$ cat src/rtl/ascii_scancode_tx.sv
// ASCII -> PS/2 Set 2 make/break byte sequencer with Left-Shift wrapping.
// Optional Ctrl+letter mapping of 0x01-0x1A when ASCII_SCANTX_CTRL_EN is defined.
module ascii_scancode_tx #(
    parameter int GAP_CYCLES = 0
) (
    input  logic       clk,
    input  logic       rst_n,
    input  logic       ascii_valid,
    input  logic [6:0] ascii_data,
    output logic       ascii_ready,
    output logic       sc_valid,
    output logic [7:0] sc_data,
    input  logic       sc_ready,
    output logic       busy,
    output logic       unmapped
);

    localparam int GCW = (GAP_CYCLES > 0) ? $clog2(GAP_CYCLES + 1) : 1;

    localparam logic [7:0] BRK_CODE   = 8'hF0;
    localparam logic [7:0] LSHIFT_KEY = 8'h12;
    localparam logic [7:0] LCTRL_KEY  = 8'h14;

    typedef enum logic [2:0] {
        S_IDLE,
        S_MOD_MK,
        S_KEY_MK,
        S_BRK1,
        S_KEY_BRK,
        S_BRK2,
        S_MOD_BRK,
        S_GAP
    } state_t;

    typedef struct packed {
        logic       hit;
        logic       has_mod;
        logic [7:0] mod;
        logic [7:0] key;
    } map_t;

    function automatic logic [7:0] letter_code(input logic [4:0] idx);
        logic [7:0] k;
        case (idx)
            5'd0:  k = 8'h1C;  5'd1:  k = 8'h32;  5'd2:  k = 8'h21;  5'd3:  k = 8'h23;
            5'd4:  k = 8'h24;  5'd5:  k = 8'h2B;  5'd6:  k = 8'h34;  5'd7:  k = 8'h33;
            5'd8:  k = 8'h43;  5'd9:  k = 8'h3B;  5'd10: k = 8'h42;  5'd11: k = 8'h4B;
            5'd12: k = 8'h3A;  5'd13: k = 8'h31;  5'd14: k = 8'h44;  5'd15: k = 8'h4D;
            5'd16: k = 8'h15;  5'd17: k = 8'h2D;  5'd18: k = 8'h1B;  5'd19: k = 8'h2C;
            5'd20: k = 8'h3C;  5'd21: k = 8'h2A;  5'd22: k = 8'h1D;  5'd23: k = 8'h22;
            5'd24: k = 8'h35;  5'd25: k = 8'h1A;
            default: k = 8'h00;
        endcase
        return k;
    endfunction

    function automatic logic [7:0] digit_code(input logic [3:0] d);
        logic [7:0] k;
        case (d)
            4'd0: k = 8'h45;  4'd1: k = 8'h16;  4'd2: k = 8'h1E;  4'd3: k = 8'h26;
            4'd4: k = 8'h25;  4'd5: k = 8'h2E;  4'd6: k = 8'h36;  4'd7: k = 8'h3D;
            4'd8: k = 8'h3E;  4'd9: k = 8'h46;
            default: k = 8'h00;
        endcase
        return k;
    endfunction

    function automatic map_t plain(input logic [7:0] k);
        return {1'b1, 1'b0, LSHIFT_KEY, k};
    endfunction

    function automatic map_t shifted(input logic [7:0] k);
        return {1'b1, 1'b1, LSHIFT_KEY, k};
    endfunction

    function automatic map_t lookup(input logic [6:0] c);
        map_t m;
        m = '0;
        if (c >= 7'h61 && c <= 7'h7A) begin
            m = plain(letter_code(5'(c - 7'h61)));
        end else if (c >= 7'h41 && c <= 7'h5A) begin
            m = shifted(letter_code(5'(c - 7'h41)));
        end else if (c >= 7'h30 && c <= 7'h39) begin
            m = plain(digit_code(4'(c - 7'h30)));
        end else begin
            case (c)
                7'h20: m = plain(8'h29);   7'h08: m = plain(8'h66);
                7'h09: m = plain(8'h0D);   7'h0A: m = plain(8'h5A);
                7'h1B: m = plain(8'h76);
                7'h60: m = plain(8'h0E);   7'h2D: m = plain(8'h4E);
                7'h3D: m = plain(8'h55);   7'h5B: m = plain(8'h54);
                7'h5D: m = plain(8'h5B);   7'h5C: m = plain(8'h5D);
                7'h3B: m = plain(8'h4C);   7'h27: m = plain(8'h52);
                7'h2C: m = plain(8'h41);   7'h2E: m = plain(8'h49);
                7'h2F: m = plain(8'h4A);
                7'h7E: m = shifted(8'h0E); 7'h21: m = shifted(8'h16);
                7'h40: m = shifted(8'h1E); 7'h23: m = shifted(8'h26);
                7'h24: m = shifted(8'h25); 7'h25: m = shifted(8'h2E);
                7'h5E: m = shifted(8'h36); 7'h26: m = shifted(8'h3D);
                7'h2A: m = shifted(8'h3E); 7'h28: m = shifted(8'h46);
                7'h29: m = shifted(8'h45); 7'h5F: m = shifted(8'h4E);
                7'h2B: m = shifted(8'h55); 7'h7B: m = shifted(8'h54);
                7'h7D: m = shifted(8'h5B); 7'h7C: m = shifted(8'h5D);
                7'h3A: m = shifted(8'h4C); 7'h22: m = shifted(8'h52);
                7'h3C: m = shifted(8'h41); 7'h3E: m = shifted(8'h49);
                7'h3F: m = shifted(8'h4A);
                default: begin
`ifdef ASCII_SCANTX_CTRL_EN
                    // BS/HT/LF/ESC are decoded above, so the rest of 01-1A is Ctrl+letter
                    if (c >= 7'h01 && c <= 7'h1A) begin
                        m = {1'b1, 1'b1, LCTRL_KEY, letter_code(5'(c - 7'h01))};
                    end
`endif
                end
            endcase
        end
        return m;
    endfunction

    function automatic state_t next_emit(input state_t st, input logic has_mod);
        state_t n;
        case (st)
            S_MOD_MK:  n = S_KEY_MK;
            S_KEY_MK:  n = S_BRK1;
            S_BRK1:    n = S_KEY_BRK;
            S_KEY_BRK: n = has_mod ? S_BRK2 : S_IDLE;
            S_BRK2:    n = S_MOD_BRK;
            default:   n = S_IDLE;
        endcase
        return n;
    endfunction

    function automatic logic [7:0] state_byte(input state_t st, input logic [7:0] key,
                                              input logic [7:0] mod);
        logic [7:0] b;
        case (st)
            S_MOD_MK, S_MOD_BRK: b = mod;
            S_KEY_MK, S_KEY_BRK: b = key;
            default:             b = BRK_CODE;
        endcase
        return b;
    endfunction

    state_t           state_q;
    state_t           ret_q;
    logic [GCW-1:0]   gap_q;
    logic [7:0]       key_q;
    logic [7:0]       mod_q;
    logic             has_mod_q;
    logic             sc_valid_q;
    logic [7:0]       sc_data_q;
    logic             ascii_ready_q;
    logic             unmapped_q;

    map_t             acc_map;
    state_t           nxt_emit;
    logic             accept;

    assign acc_map  = lookup(ascii_data);
    assign nxt_emit = next_emit(state_q, has_mod_q);
    assign accept   = ascii_valid & ascii_ready_q;

    always_ff @(posedge clk or negedge rst_n) begin
        if (!rst_n) begin
            state_q       <= S_IDLE;
            ret_q         <= S_IDLE;
            gap_q         <= '0;
            key_q         <= 8'h00;
            mod_q         <= 8'h00;
            has_mod_q     <= 1'b0;
            sc_valid_q    <= 1'b0;
            sc_data_q     <= 8'h00;
            ascii_ready_q <= 1'b1;
            unmapped_q    <= 1'b0;
        end else begin
            unmapped_q <= 1'b0;
            case (state_q)
                S_IDLE: begin
                    // ascii_ready low in IDLE only for the cycle after an unmapped char
                    if (!ascii_ready_q) begin
                        ascii_ready_q <= 1'b1;
                    end else if (ascii_valid) begin
                        ascii_ready_q <= 1'b0;
                        if (acc_map.hit) begin
                            key_q      <= acc_map.key;
                            mod_q      <= acc_map.mod;
                            has_mod_q  <= acc_map.has_mod;
                            state_q    <= acc_map.has_mod ? S_MOD_MK : S_KEY_MK;
                            sc_valid_q <= 1'b1;
                            sc_data_q  <= acc_map.has_mod ? acc_map.mod : acc_map.key;
                        end else begin
                            unmapped_q <= 1'b1;
                        end
                    end
                end
                S_GAP: begin
                    if (gap_q == '0) begin
                        state_q    <= ret_q;
                        sc_valid_q <= 1'b1;
                        sc_data_q  <= state_byte(ret_q, key_q, mod_q);
                    end else begin
                        gap_q <= gap_q - GCW'(1);
                    end
                end
                default: begin
                    if (sc_ready) begin
                        if (nxt_emit == S_IDLE) begin
                            state_q       <= S_IDLE;
                            sc_valid_q    <= 1'b0;
                            ascii_ready_q <= 1'b1;
                        end else if (GAP_CYCLES > 0) begin
                            state_q    <= S_GAP;
                            ret_q      <= nxt_emit;
                            gap_q      <= GCW'(GAP_CYCLES - 1);
                            sc_valid_q <= 1'b0;
                        end else begin
                            state_q   <= nxt_emit;
                            sc_data_q <= state_byte(nxt_emit, key_q, mod_q);
                        end
                    end
                end
            endcase
        end
    end

    assign ascii_ready = ascii_ready_q;
    assign sc_valid    = sc_valid_q;
    assign sc_data     = sc_data_q;
    assign unmapped    = unmapped_q;
    assign busy        = ~ascii_ready_q | accept;

endmodule

$ cat config.mk
export PLATFORM = ihp-sg13g2
export DESIGN_NAME = ascii_scancode_tx
export DESIGN_NICKNAME = d
export VERILOG_FILES = /design/src/rtl/ascii_scancode_tx.sv
export SDC_FILE = /design/constraint.sdc
export NUM_CORES = 1
export LEC_CHECK = 0
export ABC_AREA = 0
export BUFFER_PORTS_ARGS = -buffer_cell sg13g2_buf_2
export CAP_MARGIN = 10
export CORE_ASPECT_RATIO = 0.7
export CORE_MARGIN = 30
export CORE_UTILIZATION = 45
export DETAILED_ROUTE_END_ITERATION = 7
export PLACE_DENSITY = 0.67
export REMOVE_ABC_BUFFERS = 1
export SYNTH_ARGS = -nofsm -noshare
export SYNTH_HDL_FRONTEND = slang
export SYNTH_SLANG_ARGS = --single-unit
$ cat constraint.sdc
create_clock -name clk -period 2.25 [get_ports clk]
set_input_delay 0.45 -clock clk [delete_from_list [all_inputs] [get_ports clk]]
set_output_delay 0.45 -clock clk [all_outputs]
set_load 0.1 [all_outputs]
======== After elaboration in Yosys (flattened, before gate mapping) ========
Memories as Yosys holds them, arrays and structs flattened.
Index checks and enable logic that the tools add are counted.
storage, ports and cells
  flip-flop bits (word level) ............. 32
  ROM bits ................................ 560
  input bits .............................. 11
  output and inout port bits .............. 12
  word-level logic and storage cells ...... 134
  memories kept ........................... 3
memory list
  memory           depth  bits a word  rd ports  clocked after memory_dff  write ports  line  source
  (no name shown)  32     7            1         0                         0            44    case (idx)
  (no name shown)  32     7            1         0                         0            44
  (no name shown)  16     7            1         0                         0            59    case (d)
cells by class
  add/subtract/negate cells ............... 4
  magnitude comparators ................... 6
  eq/ne operators ......................... 52
  muxes and demuxes ....................... 40
  bitwise logic cells ..................... 4
  reductions and logical operators ........ 16
operators by type and width
  cell                 number
  $pmux 18 s37         1
  $eq 7x6->1 const B   22
  $eq 7x7->1 const B   11
  $mux 8               7
  $mux 18              3
  $pmux 8 s2           2
  $eq 7x4->1 const B   3
  $mux 3               7
  $eq 3x3->1 const B   5
  $mux 1               15
  $pmux 3 s5           1
  $ge 7x7->1 const B   2
  $le 7x7->1 const B   2
  $reduce_and 6->1     2
  $sub 5x1->5 const B  2
  $eq 3x2->1 const B   3
  $ne 2x2->1 const B   4
  $eq 7x5->1 const B   1
  $ge 7x6->1 const B   1
  $le 7x6->1 const B   1
  $eq 3x1->1 const B   2
  $logic_not 3->1      2
  $pmux 3 s2           1
  $reduce_bool 3->1    2
  other kinds (14)     20

======== Depth between registers and ports, before layout ========
Gate-level depths: netlist (run 1).
  depth after elaboration ................. 10
  mapped depth ............................ 12

======== Least setup slack after synthesis (run 1) ========
Ideal clock, no wire load.
  path kind ............................... input to register
  from .................................... in ascii_data[1]
  to ...................................... reg sc_data_q[0], in the netlist sc_data[0]
  setup time .............................. 0.120 ns
  data arrival time ....................... 1.641 ns
  setup slack ............................. 0.488 ns
  cell stages on the path ................. 11
  path through ............................ buf_8 and2_1 buf_4 nand4_1 nand3_1 nor4_2 nand4_1 buf_4 a21o_1 buf_8 mux2_1
on the way
  cells in the longest elaborated chain, start to end .. 10
  elaborated cells on any way between the ends .. 63
  those cells by class .................... add/sub (3); order compare (6); eq/ne (38); mux (9); reduce/logical (4); memory (3)
RTL lines
  what                                        line  source
  start, declared                             9     input logic [6:0] ascii_data,
  $sub 4x1->4, or another cell as far along   84    m = plain(digit_code(4'(c - 7'h30)));
  $mem_v2 16x7, or another cell as far along  --
  $mux 18                                     83    end else if (c >= 7'h30 && c <= 7'h39) begin
  $mux 18                                     81    end else if (c >= 7'h41 && c <= 7'h5A) begin
  $mux 18 *                                   79    if (c >= 7'h61 && c <= 7'h7A) begin
  $mux 8                                      190   sc_data_q <= acc_map.has_mod ? acc_map.mod : acc_map.key;
  $mux 8                                      184   if (acc_map.hit) begin
  $mux 8                                      182   end else if (ascii_valid) begin
  $mux 8                                      180   if (!ascii_ready_q) begin
  $pmux 8 s2                                  177   case (state_q)
  end signal, assigned                        190
  end signal, assigned                        200   sc_data_q <= state_byte(ret_q, key_q, mod_q);
  end signal, assigned                        218   sc_data_q <= state_byte(nxt_emit, key_q, mod_q);
  end, declared                               151   logic [7:0] sc_data_q;
Mark *: on every way between the ends. The rest lies on a longest branch, timed or not. The select of a mux whose other input is x is not followed.
A chain may end at the register's enable or synchronous reset.

======== Worst setup path after layout (run 1) ========
  from .................................... in ascii_data[2]
  to ...................................... reg sc_data_q[1], in the netlist sc_data[1]
Same word-level chain as after synthesis.

==> reports/summary.txt, run 1 <==
Status - finished, final reports clean
Hold_buf cts - 0
Slowest cell on the critical path - nand4_1
Critical path cell sequence - buf_2 -> buf_2 -> buf_1 -> nor2_1 -> nand3_1 -> a21oi_1 -> nor4_2 -> nand4_1 -> buf_1 -> a221oi_1 -> a21oi_1
Hpwl dp - 9720 um
Tap Count - 0
Hold depth - 2
Area Overhead vs Synth - 3.43%
ANT nets after route - 0
Avg Cell Area, Syn - 12.8 sq um
Cell area after synthesis - 4980 sq um
Critical Path RT - 2.31 ns
RSZ-0062 raised after global routing - no
Antenna Cells - 0
Port Buffer Count - 22
Die Ht - 148 um
Capture point of the worst reg-to-reg path - sc_data[5]$_DFFE_PN0P_
CTS tree - built
Metal3 wire length - 5770 um
Worst skew pair latency - 0.19 ns
Sequential element share of the synthesized area - 22.6%
I/O Pins - 23
Area of the die - 27500 sq um
Max Cap Viol - 0
Yosys top cell area share - 22.6%
Worst r2r src - state_q[2]$_DFFE_PN0P_
Via count - 3115
Slew Limit Fails - 0
GRT Residual Overflow - 0
GP Congestion - 0.556
Metal4 WL post-DR - 520 um
Drt drc - 0
Top layer in use - Metal5
Slew headroom - 87.6%
Cts bufs inserted - 5
Initial antenna violation count - 0
Dpl ws - 0.155 ns
First DRT Iteration DRCs - 296
Final setup violation count - 0
R2R depth - 6
CTS resizes - 0
Slack of the critical path - 0.289 ns
Largest net degree at the start of global routing - 9
Netlist cell types - 36
Post-route clock period utilization - 87.2%
H-tree depth - 2
Gr usage total - 5.77%
Core area - 10900 sq um
Largest cells by area after synthesis - dfrbpq_1, o21ai_1, a21oi_1
Layout cell share with drive strength beyond 1 - 9.52%
Pins over their fanout limit - 0
First-pass GRT wire length - 18900 um
DRT Pass-1 Iters - 4
FMAX - 510 MHz
Most used flip-flop cell after synthesis - dfrbpq_1
Slew @ Worst Pin - 0.312 ns
Seq cells post-synth - 23
Max Fanout on Critical Path - 8
Vias in the first global route - 3081
Routed length on Metal2 - 5560 um
Postcts setup bufs - 0
Reg clk slew, reported paths - 0.04 ns
HP Class - reg -> reg
WP data arrival - 2.02 ns
Worst clock skew - 0.00700 ns
Final Hold Vio Count - 0
Max rail drop VDD - 7.08 mV
Most common cell in the netlist - o21ai_1
Row count - 23
Synth Warn # - 1
Drt total wl - 11900 um
Power density over the cells - 406 nW/um^2
Crit path launch type - input port
Wire per inst - 27.0 um
Crit-path max cell delay - 0.22 ns
CTS root buf - buf_4
Hold path endpoint - key_q[6]$_DFFE_PN0P_
Fin crit period - 1.96 ns
Sink Count - 23
Die W - 186 um
Most instantiated cells after synthesis - o21ai_1, a21oi_1, nand2_1
Nets - 453
Hold Crit Start - key_q[6]$_DFFE_PN0P_
Final TNS setup - 0 ns
Post-synth top area cell - dfrbpq_1
Starting Density - 45.7%
Worst-case clock buffer depth - 2
LEAKAGE - 381 nW
Cell count after synthesis - 390
Via/cell ratio - 7.06
Crit Path Category - in -> reg
Critical Path End Type - register
R2R Setup Slk - 0.73 ns
-- power by group --
| part | internal, W | switching (W) | total [W] |
|---|---|---|---|
| sequential | 0.000812 | 0.0000684 | 0.000880 |
| combinational | 0.000331 | 0.000705 | 0.00104 |
| clock | 0.0000833 | 0.0000892 | 0.000173 |
| total | 0.00123 | 0.000862 | 0.00209 |
-- sequential cells by signal (all words and copies together), names as in the netlist --
signal       cells
mod_q            1
key_q            7
ascii_ready      1
sc_data          8
has_mod_q        1
sc_valid         1
state_q          3
unmapped         1
-- cells by family after synthesis --
group | after synthesis | synth area share (%)
XOR/XNOR | 5 | 1.46
flip-flops | 23 | 22.6
multiplexers | 12 | 4.38
AND/OR/NAND/NOR | 191 | 36.8
buffers and inverters | 54 | 13.3
AO/OA/AOI/OAI | 105 | 21.5
-- worst max-delay path, delay by kind of cell --
kind / cells / cell delay (ns)
buf+inv: 4 / 0.55
simple gates: 4 / 0.54
compound gates: 3 / 0.45
-- cell usage in the layout (no fill, tap or decap), types with 3 or more instances in the layout --
| master | count |
|---|---|
| a21oi_1 | 33 |
| nand2_1 | 25 |
| o21ai_1 | 42 |
| nor2b_1 | 13 |
| inv_1 | 13 |
| buf_2 | 27 |
| a221oi_1 | 13 |
| or3_1 | 3 |
| a22oi_1 | 9 |
| buf_1 | 58 |
| nand3b_1 | 6 |
| xnor2_1 | 4 |
| or2_1 | 9 |
| and4_1 | 6 |
| mux2_1 | 12 |
| and2_1 | 17 |
| dfrbpq_1 | 23 |
| nand2b_1 | 12 |
| nor2_1 | 23 |
| nor4_1 | 9 |
| nor3_1 | 15 |
| nand4_1 | 13 |
| buf_4 | 6 |
| a21o_1 | 7 |
| nand3_1 | 24 |
| and3_1 | 7 |
-- through the flow --
step | instances | util [%] | hold slack [ns] | area (sq um) | power (W)
2_1_floorplan | 349 | - | 0.261 | 4390 | 0.00161
6_report | 441 | 47.3 | 0.291 | 5150 | 0.00209
5_1_grt | 441 | 47.3 | 0.305 | 5150 | 0.00220
3_3_place_gp | 435 | 46.5 | 0.274 | 5070 | 0.00189
4_1_cts | 441 | 47.3 | 0.290 | 5150 | 0.00209
3_5_place_dp | 435 | 46.5 | 0.277 | 5070 | 0.00192
-- layout make-up --
cell class | count | area, sq um
Clock buffer | 5 | 72.6
Clock inverter | 1 | 5.44
Fill cell | 668 | 5740
Inverter | 13 | 72.6
Multi-Input combinational cell | 313 | 3190
Sequential cell | 23 | 1130
Timing Repair Buffer | 86 | 680
-- how the worst max path moves through the flow --
| stage | start | to | depth (start not counted) |
|---|---|---|---|
| after floorplan | ascii_data[5] | sc_data[0]$_DFFE_PN0P_ | 7 |
| after global placement | ascii_data[4] | sc_data[2]$_DFFE_PN0P_ | 8 |
| after detailed placement | ascii_data[2] | sc_data[1]$_DFFE_PN0P_ | 11 |
| after CTS | ascii_data[2] | sc_data[1]$_DFFE_PN0P_ | 11 |
| after global routing | ascii_data[2] | sc_data[1]$_DFFE_PN0P_ | 11 |
| final | ascii_data[2] | sc_data[1]$_DFFE_PN0P_ | 11 |
-- routing by layer --
layer	GRT usage [%]	up-vias
Metal1	-	1526
Metal2	12.9	1449
Metal3	10.1	135
Metal4	0.324	5
Metal5	0	-
No activity file was read; power rests on OpenSTA's default activity.
==> inputs of run 2 (changes only) <==
CELL_PAD_IN_SITES_DETAIL_PLACEMENT = 0   (was unset)
CELL_PAD_IN_SITES_GLOBAL_PLACEMENT = 1   (was unset)
CORE_UTILIZATION = 48   (was 45)
PLACE_DENSITY = 0.87   (was 0.67)
==> run 2 against run 1 <==
Net effect: clock skew fell by 0.0011 ns; global-route usage about the same; non-clock buffer count shrank 3; register-to-register slack better by 0.04 ns; sequential cell count unchanged; setup slack better by 0.081 ns; largest power group unchanged; highest routed layer unchanged.
==> reports/summary.txt, run 2 (synthesis gave the netlist of run 1 again) <==
Initial antenna violation count - 0
HP Class - reg -> reg
Layout cell share with drive strength beyond 1 - 9.59%
Largest net degree at the start of global routing - 9
Via/cell ratio - 7.04
Final Hold Vio Count - 0
Postcts setup bufs - 0
RSZ-0062 raised after global routing - no
Post-route clock period utilization - 83.6%
Gr usage total - 5.76%
Critical Path RT - 2.32 ns
Hpwl dp - 9520 um
Final TNS setup - 0 ns
CTS tree - built
Max Cap Viol - 0
Area of the die - 26400 sq um
Die W - 182 um
Vias in the first global route - 3061
LEAKAGE - 327 nW
Wire per inst - 26.5 um
Reg clk slew, reported paths - 0.04 ns
GRT Residual Overflow - 0
Cts bufs inserted - 5
Worst clock skew - 0.00595 ns
Port Buffer Count - 22
Crit path launch type - input port
Nets - 450
First DRT Iteration DRCs - 312
Pins over their fanout limit - 0
Via count - 3082
Core area - 10100 sq um
Crit Path Category - in -> reg
Sink Count - 23
Area Overhead vs Synth - 2.88%
Antenna Cells - 0
Die Ht - 145 um
I/O Pins - 23
H-tree depth - 2
Pwr Total - 0.00207 W
FMAX - 532 MHz
Tap Count - 0
Starting Density - 49.3%
Worst-case clock buffer depth - 2
Worst skew pair latency - 0.19 ns
ANT nets after route - 0
WP data arrival - 1.95 ns
Max rail drop VDD - 5.46 mV
Fin crit period - 1.88 ns
Commonest non-fill, non-tap cell in the layout - buf_1
DRT Pass-1 Iters - 5
CTS root buf - buf_4
First-pass GRT wire length - 18500 um
CTS resizes - 0
Worst hold slack - 0.288 ns
Critical Path End Type - register
Multi-input logic area - 3190 sq um
Status - finished, final reports clean
Slew headroom - 86.4%
GP Congestion - 0.552
Sequential cell area - 1130 sq um
Drt total wl - 11600 um
R2R Setup Slk - 0.77 ns
Power density over the cells - 405 nW/um^2
Layout fillers - 636
Most frequent cells in the layout - buf_1, o21ai_1, a21oi_1
Area after DPL - 5040 sq um
Max Fanout on Critical Path - 8
Slew @ Worst Pin - 0.341 ns
Design area - 5120 sq um
Slew Limit Fails - 0
Hold_buf cts - 0
Max FFs per register - 8
Drt drc - 0
Final setup violation count - 0
End-of-flow core utilization - 50.7%
Row count - 22
==> run 2: changes by cell type in the layout (fill, tap and decap cells not counted), sizes merged <==
| cell | before | now |
|---|---|---|
| buf | 91 | 88 |
==> run 2: path summary, 6_finish.rpt <==
check / cells past startpoint / endpoint / start
worst min-delay path: 2 / key_q[2]$_DFFE_PN0P_ / key_q[2]$_DFFE_PN0P_
min in group asynchronous: 2 / sc_data[0]$_DFFE_PN0P_ / rst_n
worst max register to register: 6 / sc_data[3]$_DFFE_PN0P_ / state_q[2]$_DFFE_PN0P_
worst min register to register: 2 / key_q[2]$_DFFE_PN0P_ / key_q[2]$_DFFE_PN0P_
worst max-delay path: 9 / sc_data[3]$_DFFE_PN0P_ / ascii_data[0]
max in group asynchronous: 3 / state_q[2]$_DFFE_PN0P_ / rst_n
==> run 2: report_power, final <==
group          switching, W  internal [W]  total, W
registers         0.0000621      0.000812  0.000874
logic              0.000698      0.000329   0.00103
clock network     0.0000879     0.0000833  0.000171
==> run 2: per-layer routing <==
layer	routed length, um	global-route usage (%)	vias up
Metal5	32	0	-
Metal1	-	-	1517
Metal2	5210	12.7	1404
Metal4	585	0.0331	9
Metal3	5790	10.5	152
==> run 2: area by class of cell <==
type | count | area share [%]
clock buffer | 5 | 1.42
inverter | 13 | 1.42
sequential | 23 | 22.0
timing repair buffer | 83 | 12.8
multi-input combinational | 313 | 62.3
clock inverter | 1 | 0.106
==> run 2: stage by stage <==
stage	std cells	setup WS (ns)
after floorplan	349	0.385
after global placement	432	0.214
after detailed placement	432	0.192
after CTS	438	0.392
after global routing	438	0.234
final	438	0.370
==> run 2: worst max-delay path: stages <==
cell and delay, ns:
buf_2 0.08, buf_1 0.14, nor2_2 0.10, a221oi_1 0.27, nor3_1 0.11, nor3_1 0.17
nand4_1 0.19, a21o_1 0.27, mux2_1 0.17
==> inputs of run 3 (changes only) <==
CORE_UTILIZATION = 43   (was 48)
PLACE_DENSITY = 0.83   (was 0.87)
clock period = 1.7 ns   (was 2.25 ns; I/O delays follow)
==> run 3 against run 2 <==
Net effect: combinational power is 41% higher; first-iteration DRC count is 27% lower; clock power is 30% higher; via count up 12%; die area up 7.2%; sequential power is 35% higher.
==> reports/summary.txt, run 3 (synthesis gave the netlist of run 1 again) <==
Wire per inst - 24.3 um
Slew @ Worst Pin - 0.313 ns
Slew Limit Fails - 0
Gr usage total - 6.28%
Crit path launch type - input port
Drt drc - 0
Post-route insts no fill - 547
Initial antenna violation count - 0
Area of the die - 28300 sq um
I/O Pins - 23
Area Overhead vs Synth - 22.7%
Layout cell share with drive strength beyond 1 - 13.9%
ANT nets after route - 0
WP buf/inv - 5
Starting Density - 44.7%
Crit. Startpoint - ascii_data[2]
H-tree depth - 2
Slew headroom - 87.5%
Stages on the worst setup path - 11
Core area - 11100 sq um
LEAKAGE - 343 nW
Max Cap Viol - 0
Pins over their fanout limit - 0
CTS tree - built
Cts bufs inserted - 5
Worst-case clock buffer depth - 2
Max Fanout on Critical Path - 8
HP Class - reg -> reg
Capture point of the worst reg-to-reg path - sc_data[6]$_DFFE_PN0P_
Row count - 23
Via count - 3444
CP endpoint - sc_data[5]$_DFFE_PN0P_
R2R depth - 5
DP Cell Count - 541
Hpwl dp - 11200 um
Port Buffer Count - 22
Critical Path RT - 1.77 ns
RSZ-0062 raised after global routing - no
Crit Path Category - in -> reg
Crit path max-delay family - buffers and inverters
Final setup violation count - 0
Antenna Cells - 0
Worst skew pair latency - 0.19 ns
First DRT Iteration DRCs - 228
Reg clk slew, reported paths - 0.04 ns
R2R Setup Slk - 0.37 ns
CTS root buf - buf_4
Tap Count - 0
Max FFs per register - 8
Nets - 559
Critical path cell sequence - buf_2 -> buf_2 -> buf_2 -> inv_1 -> buf_2 -> a22oi_1 -> nand4_1 -> nand4_1 -> nand4_1 -> a22oi_1 -> mux2_1
Vias in the first global route - 3501
DRT Pass-1 Iters - 4
Largest net degree at the start of global routing - 9
Sink Count - 23
Worst r2r src - state_q[2]$_DFFE_PN0P_
Die Ht - 150 um
Area after DPL - 6010 sq um
Critical Path End Type - register
FMAX - 627 MHz
Drt total wl - 13300 um
First-pass GRT wire length - 21300 um
Via/cell ratio - 6.30
Hold_buf cts - 0
Status - finished, final reports clean
WP data arrival - 1.67 ns
Commonest non-fill, non-tap cell in the layout - buf_1
Postcts setup bufs - 0
GP Congestion - 0.547
GRT Residual Overflow - 0
CTS resizes - 0
Post-route clock period utilization - 93.9%
Fin crit period - 1.60 ns
Max rail drop VDD - 8.19 mV
Crit-path max cell delay - 0.16 ns
Most frequent cells in the layout - buf_1, buf_2, o21ai_1
Most used cell, CP - buf_2
Slowest cell on the critical path - nand4_1
Worst clock skew - 0.00418 ns
Final Hold Vio Count - 0
Power density over the cells - 467 nW/um^2
Design area - 6110 sq um
Die W - 189 um
run 3: cell count changes in the layout (fill, tap and decap cells not counted), sizes merged:
| cell | change |
|---|---|
| buf | +109 |
run 3: area by class of cell:
class / count / area [sq um]
Clock buffer: 5 / 72.6
Multi-Input combinational cell: 313 / 3200
Clock inverter: 1 / 5.44
Timing Repair Buffer: 192 / 1630
Fill cell: 676 / 5040
Inverter: 13 / 72.6
Sequential cell: 23 / 1130
run 3: per-layer routing:
metal / wire [um] / part of all wire (%) / vias to the layer above / global-route usage, %
Metal3: 6450 / 49 / 123 / 11.0
Metal4: 581 / 4.4 / 0 / 0.289
Metal2: 6240 / 47 / 1585 / 14.2
Metal5: 0 / 0 / - / 0
Metal1: - / - / 1736 / -
run 3: worst min path at each step:
| stage | from | to | depth (start not counted) |
|---|---|---|---|
| finish | key_q[2]$_DFFE_PN0P_ | key_q[2]$_DFFE_PN0P_ | 2 |
| global placement | key_q[2]$_DFFE_PN0P_ | key_q[2]$_DFFE_PN0P_ | 2 |
| CTS | key_q[2]$_DFFE_PN0P_ | key_q[2]$_DFFE_PN0P_ | 2 |
| global route | key_q[3]$_DFFE_PN0P_ | key_q[3]$_DFFE_PN0P_ | 2 |
| floorplan | key_q[0]$_DFFE_PN0P_ | key_q[0]$_DFFE_PN0P_ | 2 |
| detailed placement | key_q[2]$_DFFE_PN0P_ | key_q[2]$_DFFE_PN0P_ | 2 |
run 3: power breakdown:
group | switching (W) | internal, W | total [W]
Combinational | 0.000948 | 0.000505 | 0.00145
Sequential | 0.000100 | 0.00108 | 0.00118
Clock | 0.000112 | 0.000110 | 0.000223
Total | 0.00116 | 0.00169 | 0.00285
run 3: through the flow:
stage          util, %  power (W)  hold WS (ns)  worst slack (ns)  setup TNS [ns]
6_report          54.8    0.00285         0.290             0.104               0
2_1_floorplan        -    0.00213         0.261           -0.0547          -0.328
4_1_cts           54.7    0.00284         0.291            0.0738               0
5_1_grt           54.8    0.00300         0.306            0.0247               0
3_3_place_gp      54.0    0.00258         0.271            -0.102           -1.17
3_5_place_dp      54.0    0.00262         0.278            -0.125           -1.58
run 3: worst register-to-register path, stage by stage, from the launching register on:
cell and delay, ns:
dfrbpq_1 0.25, nor3_1 0.24, nand3_1 0.15, inv_1 0.16, a21o_2 0.23, mux2_1 0.18
